<file path="src/rtl/turn_scheduler_if.sv">
// Handshake bundle between the turn scheduler and its requesters / action counter.
//   master : drives en, req, act_strobe; observes the grant and turn status
//   slave  : the scheduler itself
// Widths derive from N_REQ and MAX_ACTIONS the same way the scheduler derives them.
interface turn_scheduler_if #(
   parameter int N_REQ       = 3,
   parameter int MAX_ACTIONS = 3
);
   localparam int IDW = ($clog2(N_REQ) > 1) ? $clog2(N_REQ) : 1;
   localparam int CW  = $clog2(MAX_ACTIONS + 1);

   logic             en;
   logic [N_REQ-1:0] req;
   logic             act_strobe;
   logic [N_REQ-1:0] grant;
   logic [IDW-1:0]   grant_id;
   logic             busy;
   logic [CW-1:0]    action_cnt;
   logic             turn_done;
   logic [1:0]       done_reason;

   modport master (
      output en, req, act_strobe,
      input  grant, grant_id, busy, action_cnt, turn_done, done_reason
   );

   modport slave (
      input  en, req, act_strobe,
      output grant, grant_id, busy, action_cnt, turn_done, done_reason
   );
endinterface

</file>
<file path="src/rtl/turn_scheduler.sv">
// Round-robin turn scheduler sharing one action counter between N_REQ requesters.
// One requester is granted at a time; its action strobes are counted and the turn
// ends on abort (en low), action limit, yield (own req dropped) or idle timeout.
// Ports:
//   clk_i  : clock, rising edge
//   rst_i  : synchronous active-high reset
//   bus    : turn_scheduler_if.slave (en, req, act_strobe in; grant, grant_id,
//            busy, action_cnt, turn_done, done_reason out, all registered)
//
// state  | meaning
// IDLE   | no turn; waits for en && |req, then grants the round-robin winner
// ACTIVE | one requester granted; strobes counted, end conditions watched
// DONE   | one-cycle turn_done pulse with reason, then back to IDLE
module turn_scheduler #(
   parameter int N_REQ       = 3,
   parameter int MAX_ACTIONS = 3,
   parameter int TIMEOUT     = 8
) (
   input logic              clk_i,
   input logic              rst_i,
   turn_scheduler_if.slave  bus
);
   localparam int IDW = ($clog2(N_REQ) > 1) ? $clog2(N_REQ) : 1;
   localparam int CW  = $clog2(MAX_ACTIONS + 1);
   localparam int TW  = (TIMEOUT > 1) ? $clog2(TIMEOUT) : 1;

   localparam logic [1:0] R_MAX     = 2'b00;
   localparam logic [1:0] R_YIELD   = 2'b01;
   localparam logic [1:0] R_TIMEOUT = 2'b10;
   localparam logic [1:0] R_ABORT   = 2'b11;

   typedef enum logic [1:0] {S_IDLE, S_ACTIVE, S_DONE} state_t;

   state_t           state_q, state_d;
   logic [N_REQ-1:0] grant_q, grant_d;
   logic [IDW-1:0]   grant_id_q, grant_id_d;
   logic [IDW-1:0]   last_id_q, last_id_d;
   logic             busy_q, busy_d;
   logic [CW-1:0]    cnt_q, cnt_d;
   logic             done_q, done_d;
   logic [1:0]       reason_q, reason_d;
   // Idle timer counts down the strobe-less cycles still allowed in this turn.
   logic [TW-1:0]    tmr_q, tmr_d;

   logic             found;
   logic [IDW-1:0]   win_id;
   logic [IDW-1:0]   cand;

   // Round-robin search starting just after the last granted index.
   always_comb begin
      found  = 1'b0;
      win_id = '0;
      cand   = last_id_q;
      for (int i = 0; i < N_REQ; i++) begin
         cand = (cand == IDW'(N_REQ - 1)) ? '0 : cand + 1'b1;
         if (!found && bus.req[cand]) begin
            found  = 1'b1;
            win_id = cand;
         end
      end
   end

   always_comb begin
      state_d    = state_q;
      grant_d    = grant_q;
      grant_id_d = grant_id_q;
      last_id_d  = last_id_q;
      busy_d     = busy_q;
      cnt_d      = cnt_q;
      done_d     = 1'b0;
      reason_d   = reason_q;
      tmr_d      = tmr_q;
      case (state_q)
         S_IDLE: begin
            grant_d = '0;
            busy_d  = 1'b0;
            if (bus.en && found) begin
               state_d         = S_ACTIVE;
               grant_d[win_id] = 1'b1;
               grant_id_d      = win_id;
               last_id_d       = win_id;
               busy_d          = 1'b1;
               cnt_d           = '0;
               tmr_d           = TW'(TIMEOUT - 1);
            end
         end
         S_ACTIVE: begin
            // The strobe is counted even when the turn ends in this same cycle.
            if (bus.act_strobe) begin
               cnt_d = cnt_q + 1'b1;
               tmr_d = TW'(TIMEOUT - 1);
            end else begin
               tmr_d = tmr_q - 1'b1;
            end
            if (!bus.en) begin
               state_d  = S_DONE;
               reason_d = R_ABORT;
            end else if (bus.act_strobe && cnt_q == CW'(MAX_ACTIONS - 1)) begin
               state_d  = S_DONE;
               reason_d = R_MAX;
            end else if (!bus.req[grant_id_q]) begin
               state_d  = S_DONE;
               reason_d = R_YIELD;
            end else if (!bus.act_strobe && tmr_q == '0) begin
               state_d  = S_DONE;
               reason_d = R_TIMEOUT;
            end
            if (state_d == S_DONE) begin
               grant_d = '0;
               done_d  = 1'b1;
            end
         end
         S_DONE: begin
            state_d = S_IDLE;
            grant_d = '0;
            busy_d  = 1'b0;
         end
         default: begin
            state_d = S_IDLE;
            grant_d = '0;
            busy_d  = 1'b0;
         end
      endcase
   end

   always_ff @(posedge clk_i) begin
      if (rst_i) begin
         state_q    <= S_IDLE;
         grant_q    <= '0;
         grant_id_q <= '0;
         last_id_q  <= IDW'(N_REQ - 1);
         busy_q     <= 1'b0;
         cnt_q      <= '0;
         done_q     <= 1'b0;
         reason_q   <= 2'b00;
         tmr_q      <= '0;
      end else begin
         state_q    <= state_d;
         grant_q    <= grant_d;
         grant_id_q <= grant_id_d;
         last_id_q  <= last_id_d;
         busy_q     <= busy_d;
         cnt_q      <= cnt_d;
         done_q     <= done_d;
         reason_q   <= reason_d;
         tmr_q      <= tmr_d;
      end
   end

   assign bus.grant       = grant_q;
   assign bus.grant_id    = grant_id_q;
   assign bus.busy        = busy_q;
   assign bus.action_cnt  = cnt_q;
   assign bus.turn_done   = done_q;
   assign bus.done_reason = reason_q;
endmodule

</file>
<file path="src/flat_wrapper.sv">
// flat-port wrapper written by rule: the top's interface ports become plain ports
module turn_scheduler_flat 
#(
   parameter int N_REQ       = 3,
   parameter int MAX_ACTIONS = 3,
   parameter int TIMEOUT     = 8
)
  (clk_i, rst_i, bus_en, bus_req, bus_act_strobe, bus_grant, bus_grant_id, bus_busy, bus_action_cnt, bus_turn_done, bus_done_reason);
  turn_scheduler_if #(.N_REQ(N_REQ), .MAX_ACTIONS(MAX_ACTIONS)) bus_i ();
  input logic clk_i;
  input logic rst_i;
  input wire logic [$bits(bus_i.en)-1:0] bus_en;
  input wire logic [$bits(bus_i.req)-1:0] bus_req;
  input wire logic [$bits(bus_i.act_strobe)-1:0] bus_act_strobe;
  output wire logic [$bits(bus_i.grant)-1:0] bus_grant;
  output wire logic [$bits(bus_i.grant_id)-1:0] bus_grant_id;
  output wire logic [$bits(bus_i.busy)-1:0] bus_busy;
  output wire logic [$bits(bus_i.action_cnt)-1:0] bus_action_cnt;
  output wire logic [$bits(bus_i.turn_done)-1:0] bus_turn_done;
  output wire logic [$bits(bus_i.done_reason)-1:0] bus_done_reason;
  assign bus_i.en = bus_en;
  assign bus_i.req = bus_req;
  assign bus_i.act_strobe = bus_act_strobe;
  assign bus_grant = bus_i.grant;
  assign bus_grant_id = bus_i.grant_id;
  assign bus_busy = bus_i.busy;
  assign bus_action_cnt = bus_i.action_cnt;
  assign bus_turn_done = bus_i.turn_done;
  assign bus_done_reason = bus_i.done_reason;
  turn_scheduler #(.N_REQ(N_REQ), .MAX_ACTIONS(MAX_ACTIONS), .TIMEOUT(TIMEOUT)) u_core (.clk_i(clk_i), .rst_i(rst_i), .bus(bus_i));
endmodule
</file>
<file path="config.mk">
export PLATFORM = asap7
export DESIGN_NAME = turn_scheduler_flat
export DESIGN_NICKNAME = d
export VERILOG_FILES = /design/src/rtl/turn_scheduler_if.sv /design/src/rtl/turn_scheduler.sv /design/src/flat_wrapper.sv
export SDC_FILE = /design/constraint.sdc
export NUM_CORES = 1
export LEC_CHECK = 0
export BUFFER_PORTS_ARGS = -buffer_cell BUFx2_ASAP7_75t_R
export CAP_MARGIN = 10
export CELL_PAD_IN_SITES_DETAIL_PLACEMENT = 1
export CELL_PAD_IN_SITES_GLOBAL_PLACEMENT = 1
export CORE_ASPECT_RATIO = 0.9
export CORE_MARGIN = 2.5
export CORE_UTILIZATION = 46
export CORNER = BC
export DETAILED_ROUTE_END_ITERATION = 6
export PLACE_DENSITY = 0.84
export SLEW_MARGIN = 5
export SYNTH_ARGS = -nofsm -noshare
export SYNTH_HDL_FRONTEND = slang
export SYNTH_SLANG_ARGS = --single-unit
</file>
<file path="constraint.sdc">
# times in ps, capacitances in fF
create_clock -name clk_i -period 330 [get_ports clk_i]
set_input_delay 16.5 -clock clk_i [delete_from_list [all_inputs] [get_ports clk_i]]
set_output_delay 16.5 -clock clk_i [all_outputs]
set_load 0.5 [all_outputs]
</file>
; After elaboration in Yosys (flattened, before gate mapping)
; Index checks and enable logic that the tools add are counted.
[op_classes]
addsub = 5
order_cmp = 6
eq_ne = 10
n_mux = 42
bitwise_logic = 1
n_reduce_logical = 17
[op_table]
columns = op, n
row1 = $mux W2, 18
row2 = $lt A2 B3 Y1 const B, 5
row3 = $mux W3, 4
row4 = $pmux W3 S2, 2
row5 = $eq A2 B2 Y1 const B, 5
row6 = $mux W1, 10
row7 = $add A2 B1 Y2 const B, 4
row8 = $bmux W1 S2, 4
row9 = $pmux W2 S2, 2
row10 = $logic_and A1 B1 Y1, 6
row11 = $reduce_and A2 Y1, 3
row12 = $ne A2 B1 Y1 const B, 2
row13 = $ne A4 B3 Y1 const B, 1
row14 = $logic_not A1 Y1, 3
row15 = $logic_not A3 Y1, 1
row16 = $reduce_and A3 Y1, 1
row17 = $sub A3 B1 Y3 const B, 1
row18 = $demux W1 S2, 1
row19 = $eq A2 B1 Y1 const B, 1
row20 = $ge A2 B1 Y1 const B, 1
row21 = $logic_not A2 Y1, 1
row22 = $ne A2 B2 Y1 const B, 1
row23 = $pmux W1 S2, 1
row24 = $reduce_bool A2 Y1, 1
row25 = other kinds (2), 2
[totals]
register_bits = 18
inputBits = 7
out_inout_bits = 11
elab_cells = 90

; Longest topological paths before layout
; Gate-level depths: netlist of run 1.
[logic_depth]
word_depth = 17
depth_mapped = 6
mapped_depth_nobuf = 5

; Least setup slack after synthesis of run 1
; OpenSTA, ideal clock, no wires.
[synth_path]
path_type = register to register
startpoint = register u_core.grant_id_q[1], in the netlist u_core.bus.grant_id[1]
endpoint = register u_core.grant_q[0], in the netlist u_core.bus.grant[0]
setup_time_ps = 15.2
t_arrival_ps = 159.9
required_time_ps = 314.8
setup_slack_ps = 154.8
stages_incl_launch_ff = 7
path_buffers = 1
synth_period_minus_slack_ps = 175.2
path_cell_list = DFFHQNx1 > AND2x2 > AOI211x1 > OR5x1 > BUFx6f > OA33x2 > NOR2x2
[synth_between]
elab_chain_cells = 8
[synth_lines]
columns = item, line
row1 = "start, declared", turn_scheduler.sv:36  ; logic [IDW-1:0] grant_id_q, grant_id_d;
row2 = "start signal, assigned", turn_scheduler.sv:140  ; grant_id_q <= grant_id_d;
row3 = $bmux W1 S2, turn_scheduler.sv:101  ; end else if (!bus.req[grant_id_q]) begin
row4 = $mux W1 (implied by the code), turn_scheduler.sv:101
row5 = $mux W2, turn_scheduler.sv:101
row6 = $mux W2, turn_scheduler.sv:98  ; end else if (bus.act_strobe && cnt_q == CW'(MAX_ACTIONS - 1)) begin
row7 = $mux W2, turn_scheduler.sv:95  ; if (!bus.en) begin
row8 = $mux W2, turn_scheduler.sv:73  ; case (state_q)
row9 = $eq A2 B2 Y1, turn_scheduler.sv:108  ; if (state_d == S_DONE) begin
row10 = $ne A2 B1 Y1 (no line), n/a
row11 = "end signal, assigned", turn_scheduler.sv:139  ; grant_q <= grant_d;
row12 = "end, declared", turn_scheduler.sv:35  ; logic [N_REQ-1:0] grant_q, grant_d;
; No other way between the ends. The select of a mux whose other input is x is not followed.
; A chain may end at the register's enable or synchronous reset.

; Final worst setup path of run 1
; Same ends and word-level chain as after synthesis.

==> flow_summary_export.csv, run 1 <==
group,metric,value,unit
clock_tree,cts_resized,0,
floorplanning,die-area,107,µm²
detailed_routing,drt_first_pass_iters,4,
detailed_routing,routed_wl,293,µm
global_route,grt_pass1_vias,971,
timing,slew_headroom,0.845,
worst_setup_path,crit_path_end_kind,"register",
power_and_ir_drop,total_power,0.174,mW
timing,fin_crit,186,ps
detailed_routing,dr.first_iter.drc_count,36,
clock_tree,cts_buffers,3,
placed_design,hpwlAfterDp,237,µm
clock_tree,clockBufferDepth,2,
timing,finalHoldViolCount,0,
layout,area_growth,17.0,%
layout,layout.nets,131,
placed_design,gp_congestion,0.473,
power_and_ir_drop,p_leak,8.98,nW
placed_design,dp_slack,141,ps
placed_design,io_buffers,17,
power_and_ir_drop,p_sw,0.0518,mW
synth,synth_area_leader_cell,"DFFHQNx1",
floorplanning,die_x,10.6,µm
global_route,overflow,0,
timing,setup_viol,0,
synth,synth.top_cell.area_share,0.375,
clock_tree,h-tree-depth,1,
timing,slew_viol_final,0,
worst_setup_path,worst-path-max-fanout,8,
worst_setup_path,cp-start-kind,"register",
power_and_ir_drop,p_int,0.122,mW
detailed_routing,avgRoutedWirePerCell,1.84,µm
synth,ys_types,28,
detailed_routing,remaining_drc_errors,0,
global_route,grt_pass1_wl,459,µm
global_route,grt_usage,0.0343,
timing,fin_skew,2.09,ps
synth,ys_ff_latch,17,
synth,yosys_warnings,1,
floorplanning,io-pin-count,18,
synth,synth_nets,112,
run,cap_violations,0,
clock_tree,cts_root_buf,"BUFx2",
clock_tree,clkLatencyLatePin,34,ps
power_and_ir_drop,clockPowerShare,0.241,
timing,rsz0062_at_grt,"false",
clock_tree,postCtsSetupRepairBufs,0,
clock_tree,tritoncts,"built",
floorplanning,die_h,10.1,µm
power_and_ir_drop,p_seq_frac,0.518,
timing,fin_crit_sh,0.563,
global_route,grt_start_max_net_pins,11,
layout,diodes,0,
clock_tree,cts_hold_buf,0,
synth,synthCells,105,
power_and_ir_drop,swShare,0.297,
timing,fin_ws,144,ps
floorplanning,start_util,0.489,
floorplanning,core_area,27.0,µm²
worst_setup_path,path_class,"register to register",
detailed_routing,via_per_inst,6.16,
clock_tree,clk_transition_reported_paths,22,ps
layout,fill_cells,213,
clock_tree,cts.sinks,17,
synth,netlist_area,13.2,µm²
power_and_ir_drop,p_comb_frac,0.241,
synth,syn_area_per_cell,0.126,µm²
power_and_ir_drop,power_density,11300,mW/mm²
hold_path,hp-class,"primary input to register",
synth,ys_seq_area_frac,0.375,
run_status,status,"finished clean",
synth,synthTopCellsByArea,"DFFHQNx1 38%, OA21x2 7.7%, NAND2x1 6.0%, AOI21x1 5.3%, INVx1 5.0%",
layout,drive_above_1_share,0.407,
timing,timing.fmax,5380,MHz
timing,fin_tns_setup,0,ps
worst_setup_path,crit_arrival,214,ps
timing,tightest_slew,49.5,ps
floorplanning,rows,18,
worst_setup_path,critPathRequiredTime,358,ps
detailed_routing,ant_nets,0,
power_and_ir_drop,peakVddDrop,3910,µV
detailed_routing,vias,979,
-- kinds of logic after synthesis --
group           count (synthesis)  synth area share
xor+xnor                        1            0.0121
simple gates                   37             0.268
buf+inv                        23             0.100
compound gates                 27             0.244
flops                          17             0.375
-- worst max-delay path, stage by stage, from the launching register on --
cell and delay, ps:
DFFHQNx1 48, AND2x2 19, AOI211x1 10, OR5x1 54, OA33x2 41, NOR2x2 7
-- state kept, by name (all words and copies together) (netlist names) --
signal and flops:
u_core.bus.grant 3, u_core.last_id_q 2, u_core.bus.busy 1, u_core.tmr_q 3, u_core.bus.turn_done 1, u_core.bus.grant_id 1, u_core.bus.done_reason 2, u_core.state_q 2
u_core.bus.action_cnt 2
-- final timing paths --
check / from / end / slack (ps) / cells after the start
max: u_core.bus.grant_id[1] / u_core.bus.grant[0] / 144 / 5
min: bus_en / u_core.bus.done_reason[1] / 8 / 3
max reg2reg: u_core.bus.grant_id[1] / u_core.bus.grant[0] / 144 / 5
min reg2reg: u_core.bus.done_reason[1] / u_core.bus.done_reason[1] / 42 / 1
-- power groups by stage --
stage | clock, mW | sequential [mW] | combinational [mW]
6_report | 0.0420 | 0.0902 | 0.0419
5_1_grt | 0.0456 | 0.0906 | 0.0440
4_1_cts | 0.0423 | 0.0902 | 0.0421
3_5_place_dp | 0 | 0.0933 | 0.0420
3_3_place_gp | 0 | 0.0931 | 0.0412
2_1_floorplan | 0 | 0.0921 | 0.0352
-- final cells by class --
class	count	area (µm²)	share of cell area
clock buffers	4	0.292	0.0189
well taps	36	1.05	0.0679
flip-flops and latches	17	4.96	0.321
repair buffers	18	1.31	0.0849
multi-input cells	65	6.93	0.448
inverters	19	0.919	0.0594
-- synth_stat cells --
library cell	count
INVx2	2
OR4x1	1
AO21x1	4
AND4x1	2
AOI211x1	3
DFFHQNx1	17
OR5x1	2
BUFx2	2
OA211x2	1
BUFx6f	1
OA21x2	10
INVx3	2
AOI21x1	6
OR3x4	1
OA31x2	1
NAND3x1	1
AND2x2	6
OA33x2	1
NAND2x1	9
INVx1	15
OR3x1	5
AND4x2	1
BUFx5	1
XNOR2x2	1
NOR2x2	1
NOR2x1	2
AO33x2	1
AND3x1	6
-- cells in the final DEF (no fill, tap or decap) --
| cell type | Yosys | routed |
|---|---|---|
| INVx1 | 15 | 15 |
| BUFx2 | 2 | 22 |
| AND4x2 | 1 | 1 |
| OA31x2 | 1 | 1 |
| OR3x1 | 5 | 5 |
| INVx3 | 2 | 2 |
| AND3x1 | 6 | 6 |
| NOR2x2 | 1 | 1 |
| OA33x2 | 1 | 1 |
| OA21x2 | 10 | 10 |
| DFFHQNx1 | 17 | 17 |
| OR3x4 | 1 | 1 |
| NAND2x1 | 9 | 9 |
| XNOR2x2 | 1 | 1 |
| AOI21x1 | 6 | 6 |
| NAND3x1 | 1 | 1 |
| OA211x2 | 1 | 1 |
| AO21x1 | 4 | 4 |
| AND4x1 | 2 | 2 |
| AOI211x1 | 3 | 3 |
| AO33x2 | 1 | 1 |
| INVx2 | 2 | 2 |
| OR5x1 | 2 | 2 |
| NOR2x1 | 2 | 2 |
| OR4x1 | 1 | 1 |
| AND2x2 | 6 | 6 |
-- layer usage --
metal | vias up | share of wire | global-route usage | wire, µm
M2 | 516 | 0.35 | 0.0636 | 103
M5 | 0 | 0.065 | 0.0184 | 19
M7 | - | 0 | 0 | 0
M3 | 55 | 0.47 | 0.0642 | 137
M1 | 392 | - | - | -
M6 | 0 | 0 | 0 | 0
M4 | 16 | 0.11 | 0.0226 | 32
-- stage by stage --
step / hold WS (ps) / instance area, µm² / instances / util
after floorplan: 28.8 / 13.2 / 105 / -
after global placement: 38.0 / 15.1 / 154 / 0.558
after detailed placement: 38.8 / 15.1 / 154 / 0.558
after CTS: 0.00513 / 15.4 / 158 / 0.569
after global routing: 9.10 / 15.5 / 159 / 0.572
final: 8.42 / 15.5 / 159 / 0.572
(Power assumes the default switching activity.)
==> run 2, diff against run 1 <==
Settings changed: ABC_AREA set to 1, CORE_UTILIZATION 46 to 44, PLACE_DENSITY 0.84 to 0.8.
Clock period 330 ps to 190 ps, I/O delays scaled along.
==> run 2 against run 1 <==
  * Maximum frequency is 2.2% lower
  * Setup slack worse by 140 ps
  * Final cell count is 31% higher
  * First-iteration DRC count is 56% lower
  * Sequential cell count stayed put
  * Synthesized cell count is 34% higher
  * Clock-buffer cell count stayed put
  * Synthesized area is 27% higher
  * Die area is 17% higher
  * Largest cell class unchanged
  * Largest power group unchanged
  * Highest routed layer unchanged
==> flow_summary_export.csv, run 2 <==
group,metric,value,unit
synth,synthCells,141,
layout,diodes,0,
clock_tree,cts_buffers,3,
synth,yosys-top-cells-count,"25 x INVx1, 19 x NAND2x1, 17 x DFFHQNx1",
layout,final_cell_mix,"25 x INVx1, 22 x BUFx2, 18 x NAND2x1, 17 x DFFHQNx1, 14 x AOI21x1",
synth,synth_area_leader_cell,"DFFHQNx1",
synth,synth.top_cell.area_share,0.295,
timing,tightest_slew,63.5,ps
clock_tree,clkLatencyLatePin,34,ps
hold_path,min_to,"u_core.bus.action_cnt[0]",
detailed_routing,drt_first_pass_iters,2,
power_and_ir_drop,power_density,21200,mW/mm²
power_and_ir_drop,p_leak,12.6,nW
detailed_routing,routed_wl,365,µm
floorplanning,rows,20,
detailed_routing,vias,1219,
global_route,grt_usage,0.0340,
synth,ys_seq_area_frac,0.295,
detailed_routing,remaining_drc_errors,0,
power_and_ir_drop,swShare,0.354,
layout,final_common_cell,"INVx1",
synth,synthFlopType,"DFFHQNx1",
floorplanning,start_util,0.484,
worst_setup_path,r2r_slack,0.1,ps
placed_design,hpwlAfterDp,291,µm
worst_setup_path,crit_arrival,211,ps
worst_setup_path,cp_top_family,"simple AND/OR/NAND/NOR gates",
synth,synthTopCellsByArea,"DFFHQNx1 29%, NAND2x1 9.9%, AOI21x1 9.7%, OAI21x1 6.9%, INVx1 6.5%",
worst_setup_path,critPathRequiredTime,212,ps
timing,fin_skew,2.46,ps
global_route,grt_pass1_vias,1173,
power_and_ir_drop,p_sw,0.152,mW
clock_tree,h-tree-depth,1,
clock_tree,cts_root_buf,"BUFx2",
layout,area_growth,20.6,%
synth,synth_nets,148,
run,cap_violations,0,
layout,multiInputGateArea,9.97,µm²
placed_design,io_buffers,17,
floorplanning,die_x,11.5,µm
synth,netlist_area,16.8,µm²
hold_path,hold_path_depth,4,
layout,layout.nets,176,
timing,fin_tns_setup,0,ps
detailed_routing,ant_nets,0,
run_status,status,"finished clean",
worst_setup_path,cp-start-kind,"register",
synth,ys_ff_latch,17,
global_route,overflow,0,
power_and_ir_drop,p_int,0.277,mW
synth,yosys_warnings,1,
floorplanning,io-pin-count,18,
worst_setup_path,reg2reg_depth,9,
timing,setup_viol,0,
timing,fin_crit,190,ps
power_and_ir_drop,peakVddDrop,5750,µV
power_and_ir_drop,clockPowerShare,0.242,
layout,final-seq-area,4.96,µm²
clock_tree,clk_transition_reported_paths,24,ps
layout,drive_above_1_share,0.327,
worst_setup_path,worst-path-max-fanout,5,
timing,timing.fmax,5270,MHz
timing,fin_crit_sh,0.999,
worst_setup_path,slowest_stage,"DFFHQNx1",
detailed_routing,via_per_inst,5.86,
detailed_routing,dr.first_iter.drc_count,16,
timing,slew_headroom,0.801,
layout,post-route-util,0.584,
floorplanning,die_h,10.9,µm
clock_tree,cts.sinks,17,
synth,syn_area_per_cell,0.119,µm²
timing,finalHoldViolCount,0,
synth,ys_types,23,
worst_setup_path,reg2reg_from,"u_core.last_id_q[1]",
worst_setup_path,r2r_end,"u_core.last_id_q[0]",
synth,async_flop_share,0,
worst_setup_path,cp_num_buf_inv,2,
timing,slew_viol_final,0,
floorplanning,core_area,34.7,µm²
timing,rsz0062_at_grt,"true",
placed_design,gp_congestion,0.500,
layout,fill_cells,264,
clock_tree,clockBufferDepth,2,
synth,yosysMostFrequentCell,"INVx1",
hold_path,hp-class,"primary input to register",
clock_tree,tritoncts,"built",
floorplanning,die-area,125,µm²
power_and_ir_drop,p_seq_frac,0.382,
worst_setup_path,path_common_cell,"AOI21x1",
power_and_ir_drop,p_comb_frac,0.376,
detailed_routing,avgRoutedWirePerCell,1.75,µm
hold_path,min_from,"bus_act_strobe",
global_route,grt_start_max_net_pins,14,
global_route,grt_pass1_wl,557,µm
worst_setup_path,path_class,"register to register",
worst_setup_path,crit_path_end_kind,"register",
worst_setup_path,cpPeakStageDelay,49,ps
worst_setup_path,crit_chain,"BUFx6f, NAND3x1, NAND3x2, NOR2x2, AOI21x1, NAND2x2, INVx4, OAI21x1, AOI21x1",
timing,fin_hold_ws,7.93,ps
## run 2: cell count changes after synthesis, moves of 4 or more
cell	change
NAND2x1	+10
OAI21x1	+10
AOI21x1	+8
NOR2x1	+8
OA21x2	-4
OR3x1	-5
INVx1	+10
NAND3x1	+5
## run 2: logic make-up (layout without fill, tap and decap cells)
logic type / after synthesis / in the layout / synth area share
compound gates: 36 / 36 / 0.241
xor+xnor: 1 / 1 / 0.00954
buf+inv: 34 / 61 / 0.116
flops: 17 / 17 / 0.295
simple gates: 53 / 53 / 0.338
## run 2: final cells by class
class / instances / share of cell area
clock buffer: 4 / 0.0223
sequential: 17 / 0.244
inverter: 29 / 0.0712
multi-input combinational: 90 / 0.492
tap: 40 / 0.0575
timing repair buffer: 28 / 0.113
## run 2: layer usage
| layer | up-vias | share of wire | wire length [µm] | global-route usage |
|---|---|---|---|---|
| M1 | 497 | - | - | - |
| M2 | 669 | 0.41 | 149 | 0.0734 |
| M3 | 40 | 0.50 | 181 | 0.0646 |
| M4 | 13 | 0.058 | 21 | 0.0132 |
| M5 | 0 | 0.036 | 13 | 0.0141 |
| M6 | 0 | 0 | 0 | 0 |
| M7 | - | 0 | 0 | 0 |
## run 2: repair_timing
item	in CTS	in global routing
hold buffers	1	0
endpoints found under the hold margin	8	0
endpoints found under the setup margin	4	12
resized for setup	0	2
pin swaps	1	7
setup buffers	0	6
cloned	0	1
## run 2: worst max path at each step
| stage | end | startpoint | cells after the start |
|---|---|---|---|
| 2_1_floorplan | u_core.bus.grant[0] | u_core.last_id_q[1] | 9 |
| 3_3_place_gp | u_core.last_id_q[1] | u_core.last_id_q[1] | 9 |
| 3_5_place_dp | u_core.bus.grant[0] | u_core.last_id_q[0] | 9 |
| 4_1_cts | u_core.bus.grant[0] | u_core.last_id_q[0] | 10 |
| 5_1_grt | u_core.last_id_q[1] | u_core.last_id_q[0] | 10 |
| 6_report | u_core.last_id_q[0] | u_core.last_id_q[1] | 9 |
## run 2: power groups by stage
stage	Sequential (mW)	Clock (mW)	Combinational [mW]
3_3_place_gp	0.169	0	0.148
2_1_floorplan	0.168	0	0.126
4_1_cts	0.164	0.106	0.151
5_1_grt	0.165	0.110	0.169
6_report	0.164	0.104	0.161
3_5_place_dp	0.169	0	0.150
## run 2: worst register-to-register path, stage delays in order, from the launching register on
cell      delay (ps)
DFFHQNx1          49
BUFx6f            20
NAND3x1           13
NAND3x2           16
NOR2x2            13
AOI21x1           16
NAND2x2           15
INVx4             11
OAI21x1           13
AOI21x1           11
## run 2: per-stage QoR
| stage | cell area, µm² | setup slack (ps) | power, mW | std cells |
|---|---|---|---|---|
| finish | 20.3 | 0.102 | 0.429 | 208 |
| global route | 20.3 | -5.62 | 0.444 | 208 |
| CTS | 19.6 | 0.211 | 0.421 | 201 |
| detailed placement | 19.1 | 1.94 | 0.319 | 196 |
| global placement | 19.1 | 7.05 | 0.317 | 196 |
| floorplan | 16.8 | 11.2 | 0.294 | 141 |
